### src/rtl/rv32i_fetch_unit_if.sv
// rv32i_fetch_unit_if: instruction-memory request/grant/response bus
interface rv32i_fetch_unit_if;
  logic        req;
  logic [31:0] addr;
  logic        gnt;
  logic        rvalid;
  logic [31:0] rdata;
  modport master (output req, addr, input gnt, rvalid, rdata);
  modport slave  (input req, addr, output gnt, rvalid, rdata);
endinterface

### src/rtl/rv32i_fetch_unit.sv
// rv32i_fetch_unit: RV32I fetch stage with credit-limited in-order imem requests and NOP bubbles
module rv32i_fetch_unit #(
  parameter logic [31:0] RESET_PC = 32'h0,
  parameter int          DEPTH    = 2,
  parameter logic [31:0] NOP      = 32'h13
) (
  input  logic               clk,
  input  logic               reset,
  input  logic               jump_enable,
  input  logic [31:0]        jump_addr,
  input  logic               stall,
  rv32i_fetch_unit_if.master imem,
  output logic [31:0]        pc_out,
  output logic [31:0]        iw_out,
  output logic               misalign_out
);
  localparam int CW = $clog2(DEPTH + 1);
  localparam int IW = $clog2(DEPTH);
  logic [31:0]   fetch_pc;
  logic [31:0]   pend_pc [DEPTH];
  logic [31:0]   buf_pc [DEPTH];
  logic [31:0]   buf_iw [DEPTH];
  logic [CW-1:0] pend_cnt, buf_cnt, kill_cnt;
  logic [CW+1:0] credit;
  logic          grant, rsp_kill, rsp_ok, rsp_any, buf_pop, buf_push;
  logic [IW-1:0] pend_wi, buf_wi;
  // every outstanding, doomed or buffered word holds a credit, so the buffer can never overflow
  always_comb begin
    credit    = (CW+2)'(pend_cnt) + (CW+2)'(kill_cnt) + (CW+2)'(buf_cnt);
    imem.req  = !reset && !jump_enable && credit < (CW+2)'(DEPTH);
    imem.addr = fetch_pc;
    grant     = imem.req && imem.gnt;
    rsp_kill  = imem.rvalid && kill_cnt != '0;
    rsp_ok    = imem.rvalid && kill_cnt == '0 && pend_cnt != '0;
    rsp_any   = rsp_kill || rsp_ok;
    buf_pop   = !jump_enable && !stall && buf_cnt != '0;
    buf_push  = !jump_enable && rsp_ok && (stall || buf_cnt != '0);
    pend_wi   = IW'(pend_cnt - CW'(rsp_ok));
    buf_wi    = IW'(buf_cnt - CW'(buf_pop));
  end
  always_ff @(posedge clk) begin
    if (reset) begin
      fetch_pc <= RESET_PC;
      pend_cnt <= '0;
      buf_cnt  <= '0;
      kill_cnt <= '0;
    end else if (jump_enable) begin
      fetch_pc <= {jump_addr[31:2], 2'b00};
      pend_cnt <= '0;
      buf_cnt  <= '0;
      kill_cnt <= kill_cnt + pend_cnt - CW'(rsp_any);
    end else begin
      fetch_pc <= grant ? fetch_pc + 32'd4 : fetch_pc;
      pend_cnt <= pend_cnt + CW'(grant) - CW'(rsp_ok);
      buf_cnt  <= buf_cnt + CW'(buf_push) - CW'(buf_pop);
      kill_cnt <= kill_cnt - CW'(rsp_kill);
    end
  end
  // head-at-zero shift FIFOs; counters alone define occupancy, so storage needs no reset
  always_ff @(posedge clk) begin
    if (rsp_ok)
      for (int i = 0; i < DEPTH - 1; i++) pend_pc[i] <= pend_pc[i+1];
    if (grant) pend_pc[pend_wi] <= fetch_pc;
    if (buf_pop)
      for (int i = 0; i < DEPTH - 1; i++) begin
        buf_pc[i] <= buf_pc[i+1];
        buf_iw[i] <= buf_iw[i+1];
      end
    if (buf_push) begin
      buf_pc[buf_wi] <= pend_pc[0];
      buf_iw[buf_wi] <= imem.rdata;
    end
  end
  always_ff @(posedge clk) begin
    if (reset) begin
      pc_out       <= RESET_PC;
      iw_out       <= NOP;
      misalign_out <= 1'b0;
    end else begin
      misalign_out <= jump_enable && |jump_addr[1:0];
      if (jump_enable) iw_out <= NOP;
      else if (!stall) begin
        pc_out <= buf_pop ? buf_pc[0] : rsp_ok ? pend_pc[0] : pc_out;
        iw_out <= buf_pop ? buf_iw[0] : rsp_ok ? imem.rdata : NOP;
      end
    end
  end
endmodule

### src/flat_wrapper.sv
// flat-port wrapper written by rule: the top's interface ports become plain ports
module rv32i_fetch_unit_flat 
#(
  parameter logic [31:0] RESET_PC = 32'h0,
  parameter int          DEPTH    = 2,
  parameter logic [31:0] NOP      = 32'h13
)
  (clk, reset, jump_enable, jump_addr, stall, pc_out, iw_out, misalign_out, imem_req, imem_addr, imem_gnt, imem_rvalid, imem_rdata);
  rv32i_fetch_unit_if imem_i ();
  input  logic clk;
  input  logic reset;
  input  logic jump_enable;
  input  logic [31:0] jump_addr;
  input  logic stall;
  output logic [31:0] pc_out;
  output logic [31:0] iw_out;
  output logic misalign_out;
  output wire logic [$bits(imem_i.req)-1:0] imem_req;
  output wire logic [$bits(imem_i.addr)-1:0] imem_addr;
  input wire logic [$bits(imem_i.gnt)-1:0] imem_gnt;
  input wire logic [$bits(imem_i.rvalid)-1:0] imem_rvalid;
  input wire logic [$bits(imem_i.rdata)-1:0] imem_rdata;
  assign imem_req = imem_i.req;
  assign imem_addr = imem_i.addr;
  assign imem_i.gnt = imem_gnt;
  assign imem_i.rvalid = imem_rvalid;
  assign imem_i.rdata = imem_rdata;
  rv32i_fetch_unit #(.RESET_PC(RESET_PC), .DEPTH(DEPTH), .NOP(NOP)) u_core (.clk(clk), .reset(reset), .jump_enable(jump_enable), .jump_addr(jump_addr), .stall(stall), .imem(imem_i), .pc_out(pc_out), .iw_out(iw_out), .misalign_out(misalign_out));
endmodule
### config.mk
export PLATFORM = asap7
export DESIGN_NAME = rv32i_fetch_unit_flat
export DESIGN_NICKNAME = d
export VERILOG_FILES = /design/src/rtl/rv32i_fetch_unit_if.sv /design/src/rtl/rv32i_fetch_unit.sv /design/src/flat_wrapper.sv
export SDC_FILE = /design/constraint.sdc
export NUM_CORES = 1
export LEC_CHECK = 0
export BUFFER_PORTS_ARGS = -buffer_cell BUFx2_ASAP7_75t_R
export CORE_ASPECT_RATIO = 0.6
export CORE_UTILIZATION = 45
export CORNER = BC
export CTS_CLUSTER_SIZE = 28
export DETAILED_ROUTE_END_ITERATION = 10
export GPL_ROUTABILITY_DRIVEN = 0
export PLACE_DENSITY = 0.65
export REMOVE_ABC_BUFFERS = 1
export SYNTH_ARGS = -nofsm -noshare
export SYNTH_HDL_FRONTEND = slang
export SYNTH_SLANG_ARGS = --single-unit
### constraint.sdc
# times in ps, capacitances in fF
create_clock -name clk -period 198 [get_ports clk]
set_input_delay 39.6 -clock clk [delete_from_list [all_inputs] [get_ports clk]]
set_output_delay 39.6 -clock clk [all_outputs]
set_load 0.5 [all_outputs]
==> results of run 1 <==
[per-layer routing]
layer | vias up | GRT usage
M5 | 2 | 0.0214
M3 | 1104 | 0.212
M7 | - | 0
M1 | 5780 | -
M4 | 191 | 0.0280
M6 | 0 | 0
M2 | 8365 | 0.297
[power groups by stage]
stage          Sequential [W]  Clock (W)  Combinational [W]
2_1_floorplan         0.00282          0           0.000638
3_3_place_gp          0.00283          0           0.000840
3_5_place_dp          0.00283          0           0.000850
4_1_cts               0.00277    0.00149           0.000942
5_1_grt               0.00279    0.00154            0.00100
6_report              0.00278    0.00148           0.000961
[flip-flops by register name, summed over array words and instances, names as in the netlist]
signal / count
u_core.buf_iw: 64
u_core.buf_pc: 60
u_core.pend_pc: 60
u_core.iw_out: 32
u_core.imem.addr: 30
u_core.pc_out: 30
u_core.buf_cnt: 2
u_core.kill_cnt: 2
u_core.pend_cnt: 2
u_core.misalign_out: 1
[cell families after synthesis]
| family | after synthesis | synth area share |
|---|---|---|
| flops | 283 | 0.427 |
| xor+xnor | 8 | 0.00664 |
| simple gates | 378 | 0.176 |
| fa+ha+maj | 1 | 0.000679 |
| compound gates | 497 | 0.294 |
| other cells | 1 | 0.000226 |
| buf+inv | 327 | 0.0959 |
[stage by stage]
stage / instances / worst slack [ps] / TNS [ps] / hold slack, ps / area [µm²]
after CTS: 1978 / -44.4 / -6106 / 0.117 / 245
final: 2003 / -43.3 / -6790 / 1.29 / 252
after floorplan: 1367 / -442 / -73002 / 34.3 / 183
after detailed placement: 1825 / -28.6 / -4060 / 35.5 / 216
after global placement: 1825 / -26.9 / -3865 / 35.0 / 216
after global routing: 2003 / -50.3 / -8341 / 0.269 / 252
[worst max-delay path, stage by stage, from the launching register on]
cell and delay, ps:
DFFHQNx1 42, BUFx6f 15, MAJx2 17, AND5x2 24, BUFx3 15, BUFx6f 12
BUFx6f 11
[cell type report]
type                            instances  share of cell area
Inverter                              196              0.0345
Tap cell                              148              0.0171
Clock inverter                          2            0.000810
Tie cell                                4            0.000694
Timing Repair Buffer                  465               0.201
Clock buffer                           21              0.0205
Multi-Input combinational cell        884               0.398
Sequential cell                       283               0.328
[final timing paths]
path                             start                   end  slack, ps  cells past startpoint
hold reg to reg   u_core.pend_pc[1][6]  u_core.pend_pc[1][6]         35                      1
hold / removal          imem_rdata[28]  u_core.buf_iw[0][28]          1                      3
setup / recovery     u_core.buf_cnt[0]              imem_req        -43                      6
setup reg to reg     u_core.buf_cnt[0]      u_core.pc_out[2]        -43                     11
[cells in the final DEF (no fill, tap or decap), types with 4 or more instances in the layout]
cell type | netlist | final
DFFHQNx1 | 283 | 279
AND3x1 | 43 | 42
BUFx6f | 3 | 75
AND2x4 | 0 | 25
TIELOx1 | 1 | 4
INVx2 | 1 | 8
BUFx12f | 0 | 43
NAND2x2 | 1 | 70
AND2x2 | 75 | 50
BUFx8 | 0 | 4
OA211x2 | 127 | 127
BUFx2 | 117 | 225
AND4x1 | 5 | 5
XNOR2x2 | 6 | 6
OR2x2 | 7 | 7
DFFHQNx2 | 0 | 4
AOI211x1 | 34 | 34
BUFx16f | 0 | 15
OA21x2 | 42 | 42
AND5x2 | 1 | 5
NOR2x1 | 99 | 72
NAND2x1 | 103 | 34
AO221x1 | 39 | 39
BUFx4f | 1 | 8
AO22x1 | 14 | 11
OR3x1 | 18 | 17
OR4x1 | 16 | 16
AOI21x1 | 68 | 68
INVx1 | 195 | 188
AO21x1 | 146 | 145
NOR2x2 | 1 | 28
OAI21x1 | 8 | 8
AO32x1 | 10 | 10
BUFx3 | 10 | 111
[what timing repair did]
action                                  CTS  global route
endpoints found under the setup margin  254           291
setup buffers                            41            22
resized for setup                       219           117
endpoints found under the hold margin    79            14
hold buffers                             50            10
cloned                                   39             6
pin swaps                               166            31
==> metrics, run 1 <==
Synth top area share 0.427; max cap viols 0; port bufs roughly 160; Total Power ~0.0052 W; total number of vias 15400; failing checks setup timing; die width 28.8 µm; Seq/Total Area, Yosys 0.427; core area between 400 and 500 µm²; Root Buffer Master BUFx8; Synth area leaders DFFHQNx1 (43%), OA211x2 (7.7%), AO21x1 (6.6%); sequential cell area about 83 µm²; clock network power share 0.284; crit path kind reg -> out; total grt overflow 0; Top FF cell, synth DFFHQNx1; CTS HTree Levels 1; synthesis-stage register bit count between 200 and 300; mean post-synth cell area around 0.13 µm²; pwr dens around 21000 mW/mm²; Layout Nets between 1500 and 2000; Clock Skew between 7 and 8 ps; total CTS buffers 15; fin. max-slew vios 0; first-pass GRT wire length 7530 µm; final setup violating endpoints 279; Clock Sinks approximately 280; Max Buffers Root-to-Sink 3; Max IR drop VDD roughly 11000 µV; diodes inserted 0; Worst Path Required 158 ps; final critical-path required period approximately 240 ps; Initial Util 0.454; RSZ-0062 raised after global routing true; fraction of final layout cells sized beyond drive strength 1 0.471; worst setup margin -43.3 ps; Worst setup SP type register; Psw 0.00136 W; DR vias/cell roughly 7.7; largest net degree at the start of global routing 37; Worst-Skew Late Latency between 60 and 70 ps; power share of the combinational group 0.184; Fmax 4.14 GHz; M4 WL a little over 600 µm; Sw Ratio 0.260; multi-input logic area roughly 100 µm²; final core occ 0.592; count leader, synth DFFHQNx1; Die Y around 18 µm; Total Wirelength 5130 µm; cell leakage power roughly 180 nW; P_int about 0.0039 W; post-route ant nets 0; Post-synth top cells DFFHQNx1 (283), INVx1 (195), AO21x1 (146); Ys Warns 1; Hold Path Class in -> reg; clk slew on worst S/H paths roughly 17 ps; Max-slew headroom 0.753; sequential power share 0.532; status finished with violations; DR DRC count 0; Syn Std Cell Area approximately 190 µm²; Worst Setup End Kind output port; Tcrit/Tclk final 1.22; # rows 59; CP max FO 4; Yosys cell types 39; Final Hold Fails 0; Mapped Cells approximately 1500; num ports about 170; GRT Util Overall 0.114; FILL cells ~2100; Worst Tran Pin Value about 79 ps; Post-DP HPWL 3270 µm; vias in the first global route roughly 14000; Synth area leader DFFHQNx1; Starting DRT DRC Count 431; router iterations before antenna repair 6; Area Growth Syn to Fin 30.4%; M2 WL ~2100 µm; DR WL/cell roughly 2.6 µm; die area 519 µm²; crit path DAT just over 200 ps; M3 routed WL about 2300 µm; Post-synth ARST share 0; CTS tree built
No activity file was read; power rests on OpenSTA's default activity.
==> inputs of run 2 (changes only) <==
--- a/config.mk
+++ b/config.mk
@@ -5,6 +5,7 @@
 export SDC_FILE = /design/constraint.sdc
 export NUM_CORES = 1
 export LEC_CHECK = 0
+export ABC_AREA = 1
 export BUFFER_PORTS_ARGS = -buffer_cell BUFx2_ASAP7_75t_R
 export CORE_ASPECT_RATIO = 0.6
 export CORE_UTILIZATION = 45
==> constraint.sdc (replaced) <==
# times in ps, capacitances in fF
create_clock -name clk -period 198 [get_ports clk]
set_input_delay 39.6 -clock clk [delete_from_list [all_inputs] [get_ports clk]]
set_output_delay 39.6 -clock clk [all_outputs]
set_load 2 [all_outputs]
==> run 2 against run 1 <==
The flow still finishes with violations (setup timing); worst setup slack better by 11 ps; core utilization up 2.7 points; non-clock buffer count up 113; count of clock-buffer cells in the layout up 3; routed wire length up 8.2%; register-to-register slack better by 15 ps; final cell count up 23%; synthesized cell count up 22%; synthesized area up 12%; global-route usage down 0.091 points; clock skew down 0.50 ps; via count up 10%; largest power group unchanged.
==> metrics, run 2 <==
CTS tree built; Worst-Skew Late Latency 67 ps (about the same); setup TNS -4220 ps (+2570 ps); Clock Skew 7.05 ps (-0.502 ps); reg-to-reg endpoint u_core.buf_iw[0][18]; Ys Warns 1 (unchanged); Worst Hold End u_core.imem.addr[11]; Top Family by Delay on Critical Path buffers and inverters; Synth area leader DFFHQNx1; Die Y 19.0 µm (+5.1%); Critical path buffers and inverters 4 (unchanged); first-pass GRT wire length 8330 µm (+11%); max FFs per register 64 (unchanged); pwr dens 18800 mW/mm² (-9.5%); most common cell after layout, fill and taps aside DFFHQNx1; DR WL/cell 2.26 µm (-12%); fin. max-slew vios 0 (unchanged); cell leakage power 234 nW (+27%); DR DRC count 0 (unchanged); M4 WL 580 µm (-4.0%); Hold Path Class in -> reg; Root Buffer Master BUFx8; worst r2r src u_core.buf_cnt[0]; mean post-synth cell area 0.118 µm² (-8.6%); largest net degree at the start of global routing 38 (+2.7%); M2 WL 2310 µm (+11%); Clock Sinks 283 (unchanged); status finished with violations; # rows 62 (+5.1%); biggest regs u_core.buf_iw: 64 flops, u_core.buf_pc: 60 flops, u_core.pend_pc: 60 flops; cell repeated most along the worst path BUFx3; Synth area leaders DFFHQNx1 (38%), NAND2x1 (11%), AOI21x1 (8.4%); Design Area, Final 293 µm² (+16%); Post-DP HPWL 3680 µm (+12%); CP max FO 2 (-2); most frequent cells in the layout DFFHQNx1 (273), BUFx2 (255), INVx1 (237); diodes inserted 0 (unchanged); Mapped Cells 1827 (+22%); largest register by flop count u_core.buf_iw; core area 473 µm² (+11%); post-route ant nets 0 (unchanged); die area 574 µm² (+11%); GRT Util Overall 0.113 (-0.000913); max cap viols 0 (unchanged); router iterations before antenna repair 4 (-2); Total Wirelength 5550 µm (+8.2%); Tcrit/Tclk final 1.17 (-0.0534); synthesis-stage register bit count 283 (unchanged); worst setup margin -32.7 ps (+10.6 ps); placed inst area 240 µm² (+11%); Post-synth top cells DFFHQNx1 (283), NAND2x1 (275), INVx1 (271); total CTS buffers 16 (+1); total number of vias 17100 (+10%); failing checks setup timing; crit path DAT 191 ps (-11 ps); FILL cells 2459 (+18%); Max Buffers Root-to-Sink 3 (unchanged); DR vias/cell 6.94 (-10%); Starting DRT DRC Count 246 (-43%); Worst Tran Pin Value 113 ps (+34.3 ps); CTS HTree Levels 1 (unchanged); Worst Path Required 158 ps (about the same); min-delay src jump_addr[11]; RSZ-0062 raised after global routing true; Worst setup SP type register; Slowest cell on crit path DFFHQNx1; Syn Std Cell Area 216 µm² (+12%); Fmax 4.33 GHz (+4.6%); M3 routed WL 2510 µm (+11%); fraction of final layout cells sized beyond drive strength 1 0.434 (-0.0369); R2R setup slack -28 ps (+15 ps); crit-path max cell delay 38 ps (-4 ps); Layout Nets 2363 (+23%); worst path cell trace BUFx3, NAND2x1, NOR2x1, NAND3x2, BUFx6f, INVx2, BUFx3; clk slew on worst S/H paths 18 ps (about the same); Synth top area share 0.382 (-0.0447); final critical-path required period 231 ps (-10.6 ps); hold path cells 4 (+1); die width 30.3 µm (+5.3%); Max-slew headroom 0.646 (-0.107); crit path kind reg -> out; count leader, synth DFFHQNx1; Top FF cell, synth DFFHQNx1; total grt overflow 0 (unchanged); Yosys cell types 27 (-31%); Post-synth ARST share 0 (unchanged); final setup violating endpoints 280 (+0.36%); Max IR drop VDD 8430 µV (-20%); num ports 168 (unchanged); port bufs 163 (unchanged); Final Hold Fails 0 (unchanged); vias in the first global route 15600 (+15%); Worst Setup End Kind output port; final core occ 0.619 (+0.0270); Max Used Layer M5; Area Growth Syn to Fin 35.5%; Seq/Total Area, Yosys 0.382 (-0.0447); worst reg2reg path depth 10 (-1); Initial Util 0.457 (+0.00274)
[run 2: cell count changes after synthesis, moves of 76 or more]
| cell | change |
|---|---|
| AOI21x1 | +88 |
| INVx1 | +76 |
| NAND2x1 | +172 |
| NOR2x1 | +95 |
| OA211x2 | -126 |
| OA21x2 | +76 |
[run 2: power breakdown]
part	switching (W)	internal [W]
clock	0.000822	0.00104
sequential	0.0000911	0.00246
combinational	0.000559	0.000515
total	0.00147	0.00402
[run 2: worst max path at each step]
stage / cells past startpoint / end / slack [ps] / startpoint
floorplan: 6 / u_core.buf_iw[0][0] / -574 / u_core.buf_cnt[0]
global placement: 10 / u_core.pc_out[21] / -30 / jump_enable
detailed placement: 10 / u_core.pc_out[12] / -33 / jump_enable
CTS: 7 / imem_req / -39 / u_core.kill_cnt[1]
global route: 7 / imem_req / -42 / u_core.kill_cnt[1]
finish: 7 / imem_req / -33 / u_core.kill_cnt[1]
[run 2: final cells by class]
cell class                 count  area [µm²]  share of cell area
multi-input combinational   1136         122               0.418
clock buffer                  24        7.14              0.0244
tie                            4       0.175            0.000598
timing repair buffer         578        62.6               0.214
tap                          156        4.55              0.0155
clock inverter                 4       0.583             0.00199
sequential                   283        82.7               0.282
inverter                     274        12.7              0.0432
[run 2: per-layer routing]
| layer | GRT usage | vias up |
|---|---|---|
| M7 | 0 | - |
| M6 | 0 | 0 |
| M5 | 0.0181 | 0 |
| M4 | 0.0278 | 174 |
| M3 | 0.217 | 969 |
| M2 | 0.289 | 9285 |
| M1 | - | 6632 |
[run 2: metrics by stage]
step	instances	total power, W	hold WS, ps	setup WS (ps)
after CTS	2409	0.00543	0.220	-39.3
after floorplan	1695	0.00325	34.3	-574
after global placement	2181	0.00347	44.4	-30.4
final	2459	0.00549	1.42	-32.7
after global routing	2459	0.00561	-0.128	-41.9
after detailed placement	2181	0.00347	44.6	-33.0
[run 2: cell families after synthesis]
group                  Yosys count  synth area share
flip-flops                     283             0.382
AND/OR/NAND/NOR                568             0.239
AO/OA/AOI/OAI                  555             0.267
buffers and inverters          409             0.103
other                            1          0.000203
XOR/XNOR                        11           0.00817
[run 2: tightest hold or removal path, delay by kind of cell]
kind | cells | cell delay, ps
simple gates | 1 | 9
buf+inv | 2 | 23
compound gates | 1 | 8
[run 2: what timing repair did]
action	4_1_cts	5_1_grt
hold buffers	95	5
resized for setup	329	149
pin swaps	33	52
setup buffers	71	41
gates cloned	34	9
hold endpoints to repair	104	5
endpoints found under the setup margin	301	302
==> inputs of run 3 (changes only) <==
--- a/config.mk
+++ b/config.mk
@@ -13,7 +13,7 @@
 export CTS_CLUSTER_SIZE = 28
 export DETAILED_ROUTE_END_ITERATION = 10
 export GPL_ROUTABILITY_DRIVEN = 0
-export PLACE_DENSITY = 0.65
+export PLACE_DENSITY = 0.62
 export REMOVE_ABC_BUFFERS = 1
 export SYNTH_ARGS = -nofsm -noshare
 export SYNTH_HDL_FRONTEND = slang
==> constraint.sdc (replaced) <==
# times in ps, capacitances in fF
create_clock -name clk -period 260 [get_ports clk]
set_input_delay 52 -clock clk [delete_from_list [all_inputs] [get_ports clk]]
set_output_delay 52 -clock clk [all_outputs]
set_load 2 [all_outputs]
==> run 3 against run 2 <==
The flow now finishes without violations; power down 30%; clock skew down 0.65 ps; global-route usage down 1.6 points; sequential share of layout area up 6.2 points; first-iteration DRC count down 19%; worst setup slack better by 43 ps; critical path type unchanged; critical endpoint unchanged; largest cell class unchanged.
==> metrics, run 3 (synthesized netlist as in run 2, its figures left out) <==
crit path DAT 198 ps (+7 ps); max FFs per register 64 (unchanged); Clock Sinks 283 (unchanged); total grt overflow 0 (unchanged); final core occ 0.507 (-0.112); Area Growth Syn to Fin 11.1%; Tcrit/Tclk final 0.962; Fmax approximately 4.0 GHz; postcts setup bufs 0 (-100%); Starting DRT DRC Count 200 (-19%); Worst Path Required 208 ps (+50 ps); Layout Nets 2060 (-13%); RSZ-0062 raised after global routing false; Post-DP HPWL 3570 µm (-2.9%); Max Buffers Root-to-Sink 3 (unchanged); die area 574 µm² (unchanged); biggest regs u_core.buf_iw: 64 flops, u_core.buf_pc: 60 flops, u_core.pend_pc: 60 flops; DR WL/cell 2.16 µm (-4.4%); die width 30.3 µm (unchanged); Root Buffer Master BUFx8; FILL cells 2539 (+3.3%); Max-slew headroom 0.501 (-0.145); router iterations before antenna repair 4 (unchanged); largest net degree at the start of global routing 45 (+18%); Worst Tran Pin Value 160 ps (+46.2 ps); final critical-path required period 250 ps; most common cell after layout, fill and taps aside DFFHQNx1; pwr dens 16000 mW/mm² (-15%); Clock Skew 6.40 ps (-0.653 ps); fraction of final layout cells sized beyond drive strength 1 0.242 (-0.192); Worst setup SP type register; CP max FO 7 (+5); Total Power 0.00384 W (-30%); post-route ant nets 0 (unchanged); diodes inserted 0 (unchanged); first-pass GRT wire length 7300 µm (-12%); crit-path max cell delay 55 ps (+17 ps); fin. max-slew vios 0 (unchanged); Slowest cell on crit path DFFHQNx2; DR vias/cell 7.00 (+0.95%); Final Hold Fails 0 (unchanged); crit path kind reg -> out; GRT Util Overall 0.0977 (-0.0156); Die Y 19.0 µm (unchanged); Initial Util 0.457 (unchanged); Max IR drop VDD 7860 µV (-6.7%); port bufs 163 (unchanged); final setup violating endpoints 0 (-100%); num ports 168 (unchanged); core area 473 µm² (unchanged); clk slew on worst S/H paths 14 ps (-4 ps); vias in the first global route 14000 (-11%); total CTS buffers 16 (unchanged); # rows 62 (unchanged); total number of vias 15100 (-12%); max cap viols 0 (unchanged); most frequent cells in the layout DFFHQNx1 (281), NAND2x1 (274), INVx1 (271); DR DRC count 0 (unchanged); Worst Setup End Kind output port; Hold Path Class in -> reg; status completed; largest register by flop count u_core.buf_iw; CTS HTree Levels 1 (unchanged); CTS tree built; Worst-Skew Late Latency 65 ps (about the same); Total Wirelength 4640 µm (-16%); worst setup margin 9.99 ps (+42.7 ps); cell repeated most along the worst path INVx1; worst path cell trace AOI21x1, INVx1, NAND3x2, INVx1, BUFx2; pre-CTS setup slack 5.40 ps (+38.4 ps); cell leakage power 156 nW (-33%)
-- run 3: layer usage --
metal / vias to the layer above / track usage / wire [µm]
M1: 6022 / - / -
M2: 8141 / 0.264 / 2090
M3: 768 / 0.174 / 1980
M4: 155 / 0.0219 / 424
M5: 0 / 0.0184 / 145
M6: 0 / 0 / 0
M7: - / 0 / 0
-- run 3: repair_timing --
item | 4_1_cts | 5_1_grt
gates resized for setup | 0 | 2
setup endpoints to repair | 0 | 1
endpoints found under the hold margin | 24 | 9
hold buffers | 25 | 9
-- run 3: final timing paths --
check | slack (ps) | from | depth (start not counted) | to
worst min register to register | 42 | u_core.pend_pc[0][17] | 2 | u_core.buf_pc[0][17]
worst max-delay path | 10 | u_core.kill_cnt[0] | 5 | imem_req
worst min-delay path | 3 | imem_rdata[22] | 2 | u_core.buf_iw[1][22]
worst max register to register | 15 | u_core.kill_cnt[0] | 9 | u_core.buf_iw[0][2]
-- run 3: layout make-up --
type,instances,area (µm²),area share
multi-input combinational,1134,111,0.464
timing repair buffer,277,22.9,0.0954
inverter,274,12.0,0.0501
tap,156,4.55,0.0190
tie,4,0.175,0.000729
sequential,283,82.6,0.344
clock buffer,25,6.42,0.0267
clock inverter,1,0.0729,0.000304
-- run 3: worst max-delay path: cells and delay by family (launching register included) --
family                 cells  cell delay [ps]
buffers and inverters      3               41
AND/OR/NAND/NOR            1               18
flip-flops                 1               55
AO/OA/AOI/OAI              1               16
-- run 3: stage by stage --
stage / hold slack (ps) / std cells / area (µm²) / setup TNS, ps
after detailed placement: 44.4 / 2094 / 231 / 0
after floorplan: 41.5 / 1695 / 206 / -70688
after CTS: 0.231 / 2145 / 239 / 0
after global routing: 0.436 / 2154 / 240 / 0
final: 2.98 / 2154 / 240 / 0
after global placement: 44.5 / 2094 / 231 / 0
-- run 3: power by group --
| group | internal (W) | switching [W] | leakage (nW) |
|---|---|---|---|
| Clock | 0.000685 | 0.000584 | 6.33 |
| Combinational | 0.000272 | 0.000342 | 106 |
| Sequential | 0.00187 | 0.0000822 | 43.7 |
